File: src/rtl/demux_1x2_32bit_buffered_pkg.sv
// rtl/demux_1x2_32bit_buffered_pkg.sv - shared constants and pointer-width helper
package demux_1x2_32bit_buffered_pkg;

  localparam int WORD_WIDTH = 32;

  localparam logic SEL_OUT0 = 1'b0;
  localparam logic SEL_OUT1 = 1'b1;

  // Pointers carry one extra wrap bit above the address bits.
  function automatic int ptr_width(input int depth);
    return $clog2(depth) + 1;
  endfunction

endpackage

File: src/rtl/demux_1x2_32bit_buffered_fifo_sync_32bit.sv
// rtl/demux_1x2_32bit_buffered_fifo_sync_32bit.sv - synchronous FIFO with wrap-bit pointers
module fifo_sync_32bit
  import demux_1x2_32bit_buffered_pkg::*;
#(
  parameter int WIDTH = WORD_WIDTH,
  parameter int DEPTH = 2,
  localparam int PW = ptr_width(DEPTH)
) (
  input  logic             clk,
  input  logic             rst_n,
  input  logic             push,
  input  logic [WIDTH-1:0] push_data,
  input  logic             pop,
  output logic             full,
  output logic             empty,
  output logic [PW-1:0]    count,
  output logic [WIDTH-1:0] head_data
);

  localparam int AW = PW - 1;

  logic [WIDTH-1:0] mem_q [DEPTH];
  logic [WIDTH-1:0] mem_d [DEPTH];
  logic [PW-1:0]    wr_ptr_q, wr_ptr_d;
  logic [PW-1:0]    rd_ptr_q, rd_ptr_d;
  logic             do_push, do_pop;

  assign empty     = (wr_ptr_q == rd_ptr_q);
  assign full      = (wr_ptr_q[AW-1:0] == rd_ptr_q[AW-1:0]) && (wr_ptr_q[AW] != rd_ptr_q[AW]);
  assign count     = wr_ptr_q - rd_ptr_q;
  assign head_data = mem_q[rd_ptr_q[AW-1:0]];

  // Guard locally so a misbehaving caller cannot overrun or underrun.
  assign do_push = push && !full;
  assign do_pop  = pop && !empty;

  always_comb begin
    mem_d    = mem_q;
    wr_ptr_d = wr_ptr_q;
    rd_ptr_d = rd_ptr_q;
    if (do_push) begin
      mem_d[wr_ptr_q[AW-1:0]] = push_data;
      wr_ptr_d                = wr_ptr_q + PW'(1);
    end
    if (do_pop) begin
      rd_ptr_d = rd_ptr_q + PW'(1);
    end
  end

  always_ff @(posedge clk or negedge rst_n) begin
    if (!rst_n) begin
      wr_ptr_q <= '0;
      rd_ptr_q <= '0;
      for (int i = 0; i < DEPTH; i++) begin
        mem_q[i] <= '0;
      end
    end else begin
      wr_ptr_q <= wr_ptr_d;
      rd_ptr_q <= rd_ptr_d;
      mem_q    <= mem_d;
    end
  end

endmodule

File: src/rtl/demux_1x2_32bit_buffered.sv
// rtl/demux_1x2_32bit_buffered.sv - 1:2 word demux steering into per-destination FIFOs
module demux_1x2_32bit_buffered
  import demux_1x2_32bit_buffered_pkg::*;
#(
  parameter int WIDTH = WORD_WIDTH,
  parameter int DEPTH = 2,
  localparam int PW = ptr_width(DEPTH)
) (
  input  logic             clk,
  input  logic             rst_n,
  input  logic [WIDTH-1:0] in_data,
  input  logic             in_sel,
  input  logic             in_valid,
  output logic             in_ready,
  output logic [WIDTH-1:0] out0_data,
  output logic             out0_valid,
  input  logic             out0_ready,
  output logic [WIDTH-1:0] out1_data,
  output logic             out1_valid,
  input  logic             out1_ready,
  output logic [PW-1:0]    out0_count,
  output logic [PW-1:0]    out1_count
);

  logic full0, full1, empty0, empty1;
  logic push0, push1;

  // Ready looks only at registered full flags, so no ready-to-ready path exists.
  assign in_ready = (in_sel == SEL_OUT1) ? !full1 : !full0;
  assign push0    = in_valid && in_ready && (in_sel == SEL_OUT0);
  assign push1    = in_valid && in_ready && (in_sel == SEL_OUT1);

  assign out0_valid = !empty0;
  assign out1_valid = !empty1;

  fifo_sync_32bit #(.WIDTH(WIDTH), .DEPTH(DEPTH)) u_fifo0 (
    .clk       (clk),
    .rst_n     (rst_n),
    .push      (push0),
    .push_data (in_data),
    .pop       (out0_ready),
    .full      (full0),
    .empty     (empty0),
    .count     (out0_count),
    .head_data (out0_data)
  );

  fifo_sync_32bit #(.WIDTH(WIDTH), .DEPTH(DEPTH)) u_fifo1 (
    .clk       (clk),
    .rst_n     (rst_n),
    .push      (push1),
    .push_data (in_data),
    .pop       (out1_ready),
    .full      (full1),
    .empty     (empty1),
    .count     (out1_count),
    .head_data (out1_data)
  );

endmodule

File: config.mk
export PLATFORM = ihp-sg13g2
export DESIGN_NAME = demux_1x2_32bit_buffered
export DESIGN_NICKNAME = d
export VERILOG_FILES = /design/src/rtl/demux_1x2_32bit_buffered_pkg.sv /design/src/rtl/demux_1x2_32bit_buffered_fifo_sync_32bit.sv /design/src/rtl/demux_1x2_32bit_buffered.sv
export SDC_FILE = /design/constraint.sdc
export NUM_CORES = 1
export LEC_CHECK = 0
export BUFFER_PORTS_ARGS = -buffer_cell sg13g2_buf_4
export CORE_UTILIZATION = 54
export DETAILED_ROUTE_END_ITERATION = 10
export PLACE_DENSITY_LB_ADDON = 0.3
export SLEW_MARGIN = 15
export SYNTH_ARGS = -nofsm -noshare
export SYNTH_HDL_FRONTEND = slang
export SYNTH_SLANG_ARGS = --single-unit
File: constraint.sdc
create_clock -name clk -period 3.3 [get_ports clk]
set_clock_uncertainty 0.15 [all_clocks]
set_input_delay 0.825 -clock clk [delete_from_list [all_inputs] [get_ports clk]]
set_output_delay 0.825 -clock clk [all_outputs]
set_load 0.01 [all_outputs]
==> results of run 1 <==
cells by family (layout without fill, tap and decap cells):
logic type             after synthesis  in the layout  share of synthesized area (%)
AO/OA/AOI/OAI                       17             17                           1.44
buffers and inverters               30            224                           3.51
multiplexers                       194            194                           31.7
XOR/XNOR                             6              6                          0.785
flip-flops                         136            136                           60.0
AND/OR/NAND/NOR                     32             32                           2.52
per-layer routing:
layer   wire [um]  part of all wire (%)  track usage, %
Metal2      10400                    52            21.2
Metal3       9280                    47            14.3
Metal4        247                   1.2               0
Metal5          0                     0               0
state kept, by name, indices dropped and copies added, names as in the netlist:
signal            count
u_fifo1.mem_q        64
u_fifo0.mem_q        64
u_fifo1.rd_ptr_q      2
u_fifo0.wr_ptr_q      2
u_fifo0.rd_ptr_q      2
u_fifo1.wr_ptr_q      2
report_power, final:
group | switching (mW) | internal [mW]
clock network | 0.601 | 1.44
logic | 0.921 | 1.57
registers | 0.308 | 3.37
cell type report:
class                      instances  area, um2
clock inverter                     8       43.5
fill                             781       5760
sequential                       136       6660
inverter                           5       27.2
multi-input combinational        249       4050
timing repair buffer             162       1960
clock buffer                      49       1500
final timing paths:
check                                          from           endpoint  slack [ns]  cells after the start
worst max-delay path            u_fifo1.rd_ptr_q[0]       out1_data[4]        0.78                      4
worst min-delay path               u_fifo0.mem_q[0]   u_fifo0.mem_q[0]        0.16                      1
worst max register to register  u_fifo1.rd_ptr_q[0]  u_fifo1.mem_q[59]        1.30                      6
worst min register to register     u_fifo0.mem_q[0]   u_fifo0.mem_q[0]        0.16                      1
max in group asynchronous                     rst_n  u_fifo0.mem_q[21]        1.75                      4
min in group asynchronous                     rst_n  u_fifo1.mem_q[61]        0.63                      2
cells in the final DEF, fill, tap and decap left out, types with 7 or more instances in the layout:
master,count
mux2_1,194
dfrbpq_1,136
buf_4,108
buf_1,53
buf_8,33
buf_16,16
inv_1,13
o21ai_1,9
nor2_1,8
nand2_1,8
a21oi_1,7
==> results by group, run 1 <==
Finish
  – Nets: 641
  – Fin util: 71.2%
  – Share of layout cells above drive strength 1: 26.9%
  – P&R area growth vs syn: 28.3%
  – Post-route design area: 14200 um2
  – Ant diodes: 0
  – Post-route insts no fill: 609

Setup path
  – Crit-path max cell delay: 0.30 ns
  – Startpoint types: register
  – Crit. End Element: output port
  – CP delay by family, top: buffers and inverters
  – Crit Path Class: reg2out
  – Worst EP required: 2.32 ns
  – Slowest CP cell: dfrbpq_1
  – Crit path top cell by count: buf_1
  – CP Data Arrival Time: 1.54 ns
  – Worst-path maximum fanout: 8
  – Buf/Inv on CP: 3
  – Critical-path cell list: buf_1 -> buf_1 -> mux2_1 -> buf_4

Die
  – Initial Util: 55.5%
  – Top Ports: between 100 and 150
  – Die span in y: about 180 um
  – Site Rows: 37
  – Well tap count: 0
  – Die width: 178 um
  – Die ar.: 31800 um2
  – Core Region: 20000 um2

Global route
  – Largest net degree at the start of global routing: 17
  – Total gr overflow: 0
  – GRT Total Usage: under 10%
  – Initial antenna violation count: 0
  – First-pass GRT wire length: 31.0 mm
  – Vias in the first global route: 4410

Route
  – Via count: 3852
  – Drt drc: 0
  – First-pass DRT Iterations: 4
  – First-iteration detailed-routing DRC count: 174
  – Detail Route Antenna Nets: 0
  – Routed wire length: 19.9 mm
  – WL/cell: between 30 and 40 um
  – Via-to-Cell Ratio: 6.33

Status
  – Failing checks: max-fanout violations
  – Status: finished with violations

Synth
  – Synth Warn #: 1
  – Post-Syn Area: 11100 um2
  – Post-synth top flop: dfrbpq_1
  – Synth area leader: dfrbpq_1
  – Synth area leaders: dfrbpq_1, mux2_1, buf_8
  – Top cells by count, synth: mux2_1, dfrbpq_1, o21ai_1
  – Top-area cell type share of the netlist area: between 60 and 70%
  – Most common cell in the netlist: mux2_1
  – Syn_nets: around 450
  – Unique masters post-synth: 22
  – Avg Cell Area, Syn: approximately 27 um2
  – Sequential share of the synthesized area: 60.0%
  – Cell count after synthesis: 415
  – Flops & latches, synth: 136

STA
  – Worst-margin pin slew: 0.474 ns
  – Max-slew headroom: 81.1%
  – Tcrit/Tclk final: 76.2%
  – Setup_tns: 0 ns
  – Max Freq: 0.397 GHz
  – Max-fanout violation count: 1
  – Final Max Tran Viols: 0
  – Worst hold margin: between 0.15 and 0.2 ns
  – Unrepaired setup endpoints after global routing: false
  – Final min period: around 2.5 ns
  – Final Worst Setup Slack: 0.784 ns
  – Final hold violations: 0
  – Endpoints failing setup: 0

Clocking
  – Post-CTS sizing: 0
  – Num CTS Buffers: 49
  – CTS tree: done
  – Hold_buf cts: 0
  – Worst skew pair latency: 0.36 ns
  – Clock sinks: between 100 and 150
  – Postcts setup bufs: 0
  – Clk buf depth: 3
  – Clock root buffer: buf_8
  – Clock slew at the register clock pins of the worst setup and hold paths: 0.02 ns
  – H-tree levels: 5

Place
  – Port-buffer cells: 108
  – Final Wtd Congestion: 0.525
  – Worst slack, placed: 0.998 ns
  – Total placed cells including tap cells: 552
  – Placed cell areas: 12700 um2
  – HPWL Detailed: 14.5 mm

Job
  – MaxCap Viol Count: 0

Power
  – PD cells: 576 nW/um2
  – Peak supply drop: 0.00261 V
  – P_leak: 502 nW
  – Final Total Pwr: 8.21 mW

Worst hold path
  – Tightest Hold Check Type: reg2reg
No activity file was read; power rests on OpenSTA's default activity.
==> inputs of run 2 (changes only) <==
Settings changed: ABC_AREA set to 1.
Clock period 3.3 ns to 2.5 ns, I/O delays scaled along.
==> results by group, run 2 <==
Clocking
  – Clk buf depth: 3
  – Clock slew at the register clock pins of the worst setup and hold paths: 0.02 ns
  – Clock sinks: 136
  – H-tree levels: 5
  – CTS tree: done
  – Clock root buffer: buf_8
  – Worst skew pair latency: roughly 0.37 ns
  – Num CTS Buffers: between 40 and 50

Synth
  – Unique masters post-synth: 22
  – Top-area cell type share of the netlist area: 53.4%
  – Sequential share of the synthesized area: 53.4%
  – Synth Warn #: 1
  – Post-Syn Area: 12500 um2
  – Multiplexer area fraction after synthesis: 4.65%
  – Synth area leaders: dfrbpq_1, o21ai_1, nor2b_2
  – Post-synthesis xor/xnor area fraction: 1.63%
  – Flops & latches, synth: approximately 140
  – Top cells by count, synth: dfrbpq_1, inv_1, nand2_1, o21ai_1, nor2_1
  – Synth area leader: dfrbpq_1
  – Largest family of logic cells by synthesized area: simple AND/OR/NAND/NOR gates
  – Post-synth top flop: dfrbpq_1
  – Most common cell in the netlist: dfrbpq_1
  – Compound-Gate Fraction of Synth Area: 7.05%
  – Post-synthesis simple-gate area fraction: 21.8%
  – Avg Cell Area, Syn: 16.9 um2
  – Cell count after synthesis: 740
  – Syn_nets: 778

Die
  – Die ar.: 35000 um2
  – Die width: roughly 190 um
  – Site Rows: 39
  – Top Ports: 109
  – Die span in y: 187 um
  – Core Region: approximately 22000 um2
  – Well tap count: 0
  – Initial Util: 55.8%

Setup path
  – Crit path top cell by count: buf_2
  – Worst EP required: 1.73 ns
  – Crit Path Class: reg2out
  – Crit-path max cell delay: 0.25 ns
  – Crit. End Element: output port
  – R2R Path Start: u_fifo0.rd_ptr_q[0]
  – Startpoint types: register
  – Critical path launch point: u_fifo0.rd_ptr_q[0]
  – Critical-path cell list: buf_2 -> buf_2 -> buf_1 -> buf_2 -> nand2_1 -> o21ai_1 -> buf_4
  – CP Data Arrival Time: 1.52 ns
  – Slowest CP cell: dfrbpq_1
  – Buf/Inv on CP: 5
  – CP delay by family, top: buffers and inverters
  – Worst-path maximum fanout: 8

Power
  – PD cells: between 700 and 800 nW/um2
  – P_leak: 565 nW
  – Peak supply drop: 0.0121 V
  – P_int: between 7 and 8 mW
  – Clock power share: 24.9%
  – Reg power frac: 41.7%
  – P_sw: around 2.9 mW
  – Sw Share: 26.4%
  – Comb pwr share: 33.4%

Global route
  – GRT Total Usage: 9.63%
  – Total gr overflow: 0
  – Initial antenna violation count: 0
  – Largest net degree at the start of global routing: 17
  – First-pass GRT wire length: 38.4 mm
  – Vias in the first global route: 5667

STA
  – Final min period: approximately 2.3 ns
  – Max-slew headroom: 87.3%
  – Max Freq: 0.435 GHz
  – Worst-margin pin slew: 0.318 ns
  – Tcrit/Tclk final: between 90% and 100%
  – Endpoints failing setup: 0
  – Unrepaired setup endpoints after global routing: false
  – Max-fanout violation count: 1
  – Final Max Tran Viols: 0
  – Setup_tns: 0 ns
  – Final hold violations: 0

Finish
  – Nets: 978
  – P&R area growth vs syn: 23.3%
  – Ant diodes: 0
  – FILL cells: 1028
  – Largest regs: u_fifo0.mem_q: 64 flops, u_fifo1.mem_q: 64 flops
  – Most common cell after layout, fill and taps aside: dfrbpq_1
  – Share of layout cells above drive strength 1: 24.2%
  – Post-route design area: 15400 um2
  – Commonest non-fill, non-tap cells in the layout: dfrbpq_1, inv_1, buf_4

Place
  – Placed cell areas: 13800 um2
  – HPWL Detailed: 18.5 mm
  – Final Wtd Congestion: 0.492
  – Port-buffer cells: roughly 110

Route
  – Drt drc: 0
  – Routed wire length: 24.5 mm
  – Via count: 5408
  – Via-to-Cell Ratio: between 5 and 6
  – Detail Route Antenna Nets: 0
  – First-iteration detailed-routing DRC count: 270
  – First-pass DRT Iterations: 4
  – WL/cell: 25.9 um

Job
  – MaxCap Viol Count: 0

Status
  – Status: finished with violations
  – Failing checks: max-fanout violations

Worst hold path
  – Tightest Hold Check Type: reg2reg
  – HP Start: u_fifo1.mem_q[51]
-- run 2: changes by cell type after synthesis, moves of 10 or more --
| cell | delta |
|---|---|
| mux2_1 | -162 |
| inv_1 | +98 |
| nand2_1 | +95 |
| o21ai_1 | +88 |
| nor2b_2 | +61 |
| nor3_1 | +61 |
| nor2_1 | +60 |
| buf_1 | +10 |
-- run 2: routing by layer --
metal	routed length, um	global-route usage, %	vias up
Metal1	-	-	2835
Metal2	14000	25.2	2488
Metal3	9970	14.3	85
Metal4	566	0.270	0
Metal5	0	0	-
-- run 2: path summary, 6_finish.rpt --
path	end	slack, ns	depth (start not counted)
max in group asynchronous	u_fifo0.mem_q[35]	1.26	4
worst max-delay path	out0_data[19]	0.20	7
worst min-delay path	u_fifo1.mem_q[51]	0.14	2
worst min register to register	u_fifo1.mem_q[51]	0.14	2
min in group asynchronous	u_fifo0.mem_q[17]	0.33	1
worst max register to register	u_fifo0.mem_q[21]	0.62	8
-- run 2: what timing repair did --
item,4_1_cts,5_1_grt
setup endpoints to repair,0,1
gates resized for setup,0,1
hold buffers,0,0
setup buffers,0,0
-- run 2: stage by stage --
stage / utilization (%) / hold WS [ns] / power [mW] / std cells / setup slack (ns)
4_1_cts: 68.8 / 0.138 / 10.9 / 946 / 0.153
3_5_place_dp: 61.9 / 0.131 / 8.19 / 889 / 0.435
5_1_grt: 68.8 / 0.150 / 11.4 / 946 / 0.0539
3_3_place_gp: 61.9 / 0.127 / 8.06 / 889 / 0.507
2_1_floorplan: - / 0.116 / 6.73 / 740 / 0.916
6_report: 68.8 / 0.136 / 10.9 / 946 / 0.203
-- run 2: area by class of cell --
type	instances	area, um2	share of cell area (%)
Sequential cell	136	6660	43.3
Multi-Input combinational cell	451	4380	28.5
Inverter	104	568	3.69
Clock buffer	49	1500	9.77
Clock inverter	8	43.5	0.283
Timing Repair Buffer	198	2230	14.5
-- run 2: worst register-to-register path, stage by stage, from the launching register on --
cell,delay (ns)
dfrbpq_1,0.25
xnor2_1,0.15
nand2_1,0.12
nand4_1,0.32
nor2b_2,0.31
buf_1,0.15
buf_2,0.18
nor2b_2,0.05
nor2_1,0.07
-- run 2: power groups by stage --
stage	clock network [mW]	logic [mW]	registers, mW
2_1_floorplan	0	2.28	4.45
3_3_place_gp	0	3.54	4.51
3_5_place_dp	0	3.64	4.54
4_1_cts	2.71	3.68	4.53
5_1_grt	2.82	4.00	4.59
6_report	2.70	3.62	4.53
-- run 2: kinds of logic after synthesis --
| group | Yosys count |
|---|---|
| buffers and inverters | 153 |
| muxes | 32 |
| AOI/OAI and AO/OA | 97 |
| xor gates and xnor gates | 14 |
| DFF | 136 |
| and+or+nand+nor | 308 |
==> inputs of run 3 (changes only) <==
Settings changed: ABC_AREA 1 to not set.
==> results by group, run 3 (synthesis results as in run 1) <==
Clocking
  – Clock root buffer: buf_8
  – H-tree levels: 5
  – Hold_buf cts: 0
  – Clock slew at the register clock pins of the worst setup and hold paths: 0.02 ns
  – Worst skew pair latency: about 0.36 ns
  – Clock sinks: around 140
  – Num CTS Buffers: 49
  – Clk buf depth: 3
  – Postcts setup bufs: 0
  – CTS tree: done
  – Post-CTS sizing: 0

Die
  – Site Rows: 37
  – Die ar.: roughly 32000 um2
  – Core Region: roughly 20000 um2
  – Die span in y: 178 um
  – Well tap count: 0
  – Top Ports: 109
  – Die width: 178 um
  – Initial Util: 55.5%

Finish
  – Ant diodes: 0
  – Commonest non-fill, non-tap cells in the layout: mux2_1, dfrbpq_1, buf_4
  – P&R area growth vs syn: 28.8%
  – Most common cell after layout, fill and taps aside: mux2_1
  – Nets: 647
  – Share of layout cells above drive strength 1: 27.6%
  – Fin util: 71.5%
  – Largest regs: u_fifo0.mem_q: 64 flops, u_fifo1.mem_q: 64 flops

Setup path
  – Crit Path Class: reg2out
  – Worst-path maximum fanout: 8
  – CP Data Arrival Time: 1.41 ns
  – Critical-path cell list: buf_2 -> buf_1 -> mux2_1 -> buf_4
  – Worst EP required: 1.73 ns
  – R2R Setup Slk: roughly 0.7 ns
  – R2R Path Start: u_fifo0.rd_ptr_q[0]
  – Startpoint types: register
  – Crit-path max cell delay: around 0.28 ns
  – FF-to-FF End: u_fifo0.mem_q[33]
  – Slowest CP cell: dfrbpq_1
  – Crit. End Element: output port
  – R2R cell count: 6

Route
  – Drt drc: 0
  – First-pass DRT Iterations: 4
  – First-iteration detailed-routing DRC count: around 180
  – Routed wire length: 20.6 mm
  – Via-to-Cell Ratio: 6.27
  – WL/cell: 33.4 um
  – Via count: 3856
  – Detail Route Antenna Nets: 0

STA
  – Setup_tns: 0 ns
  – Max-slew headroom: 84.7%
  – Final min period: 2.18 ns
  – Worst-margin pin slew: 0.383 ns
  – Final Max Tran Viols: 0
  – Tcrit/Tclk final: slightly below 90%
  – Max Freq: about 0.46 GHz
  – Final hold violations: 0
  – Max-fanout violation count: 1
  – Endpoints failing setup: 0
  – Unrepaired setup endpoints after global routing: false

Power
  – P_leak: 502 nW
  – PD cells: between 700 and 800 nW/um2
  – Peak supply drop: 0.00591 V

Place
  – Port-buffer cells: 108
  – Final Wtd Congestion: around 0.53
  – HPWL Detailed: approximately 15 mm

Global route
  – Largest net degree at the start of global routing: 17
  – First-pass GRT wire length: around 31 mm
  – Vias in the first global route: 4438
  – GRT Total Usage: 8.82%
  – Initial antenna violation count: 0
  – Total gr overflow: 0

Worst hold path
  – HP Start: u_fifo0.mem_q[61]
  – Hold depth: 1
  – Tightest Hold Check Type: reg2reg
  – Hold EP: u_fifo0.mem_q[61]

Status
  – Status: finished with violations
  – Failing checks: max-fanout violations

Job
  – MaxCap Viol Count: 0
-- run 3: where the power goes --
part | switching, mW | internal (mW)
registers | 0.420 | 4.45
logic | 1.24 | 2.08
clock network | 0.796 | 1.90
-- run 3: how the worst max path moves through the flow --
stage	start	to	slack, ns	cells past startpoint
2_1_floorplan	in_valid	u_fifo0.mem_q[10]	0.92	5
3_3_place_gp	in_valid	u_fifo0.mem_q[8]	0.57	6
3_5_place_dp	in_valid	u_fifo0.mem_q[12]	0.51	6
4_1_cts	u_fifo0.rd_ptr_q[0]	out0_data[1]	0.30	4
5_1_grt	u_fifo0.rd_ptr_q[0]	out0_data[1]	0.21	4
6_report	u_fifo0.rd_ptr_q[0]	out0_data[1]	0.32	4
-- run 3: worst max-delay path, delay by kind of cell (launching register included) --
family / cells / cell delay, ns
buffers and inverters: 3 / 0.54
multiplexers: 1 / 0.23
flip-flops: 1 / 0.28
-- run 3: area by class of cell --
cell class | count | area [um2]
timing repair buffer | 168 | 2020
clock buffer | 49 | 1500
fill | 774 | 5710
inverter | 5 | 27.2
multi-input combinational | 249 | 4050
sequential | 136 | 6660
clock inverter | 8 | 43.5
-- run 3: per-stage QoR --
step / power, mW / hold WS, ns / instances / worst slack (ns) / instance area [um2]
global placement: 8.11 / 0.154 / 558 / 0.572 / 12800
CTS: 11.0 / 0.167 / 615 / 0.296 / 14300
floorplan: 6.72 / 0.140 / 415 / 0.919 / 11100
detailed placement: 8.21 / 0.159 / 558 / 0.514 / 12800
finish: 10.9 / 0.164 / 615 / 0.316 / 14300
global route: 11.3 / 0.170 / 615 / 0.211 / 14300
-- run 3: routing by layer --
metal | global-route usage (%) | up-vias | wire (um)
Metal5 | 0 | - | 0
Metal4 | 0 | 0 | 64
Metal3 | 14.5 | 21 | 9430
Metal2 | 21.4 | 1842 | 11100
Metal1 | - | 1993 | -
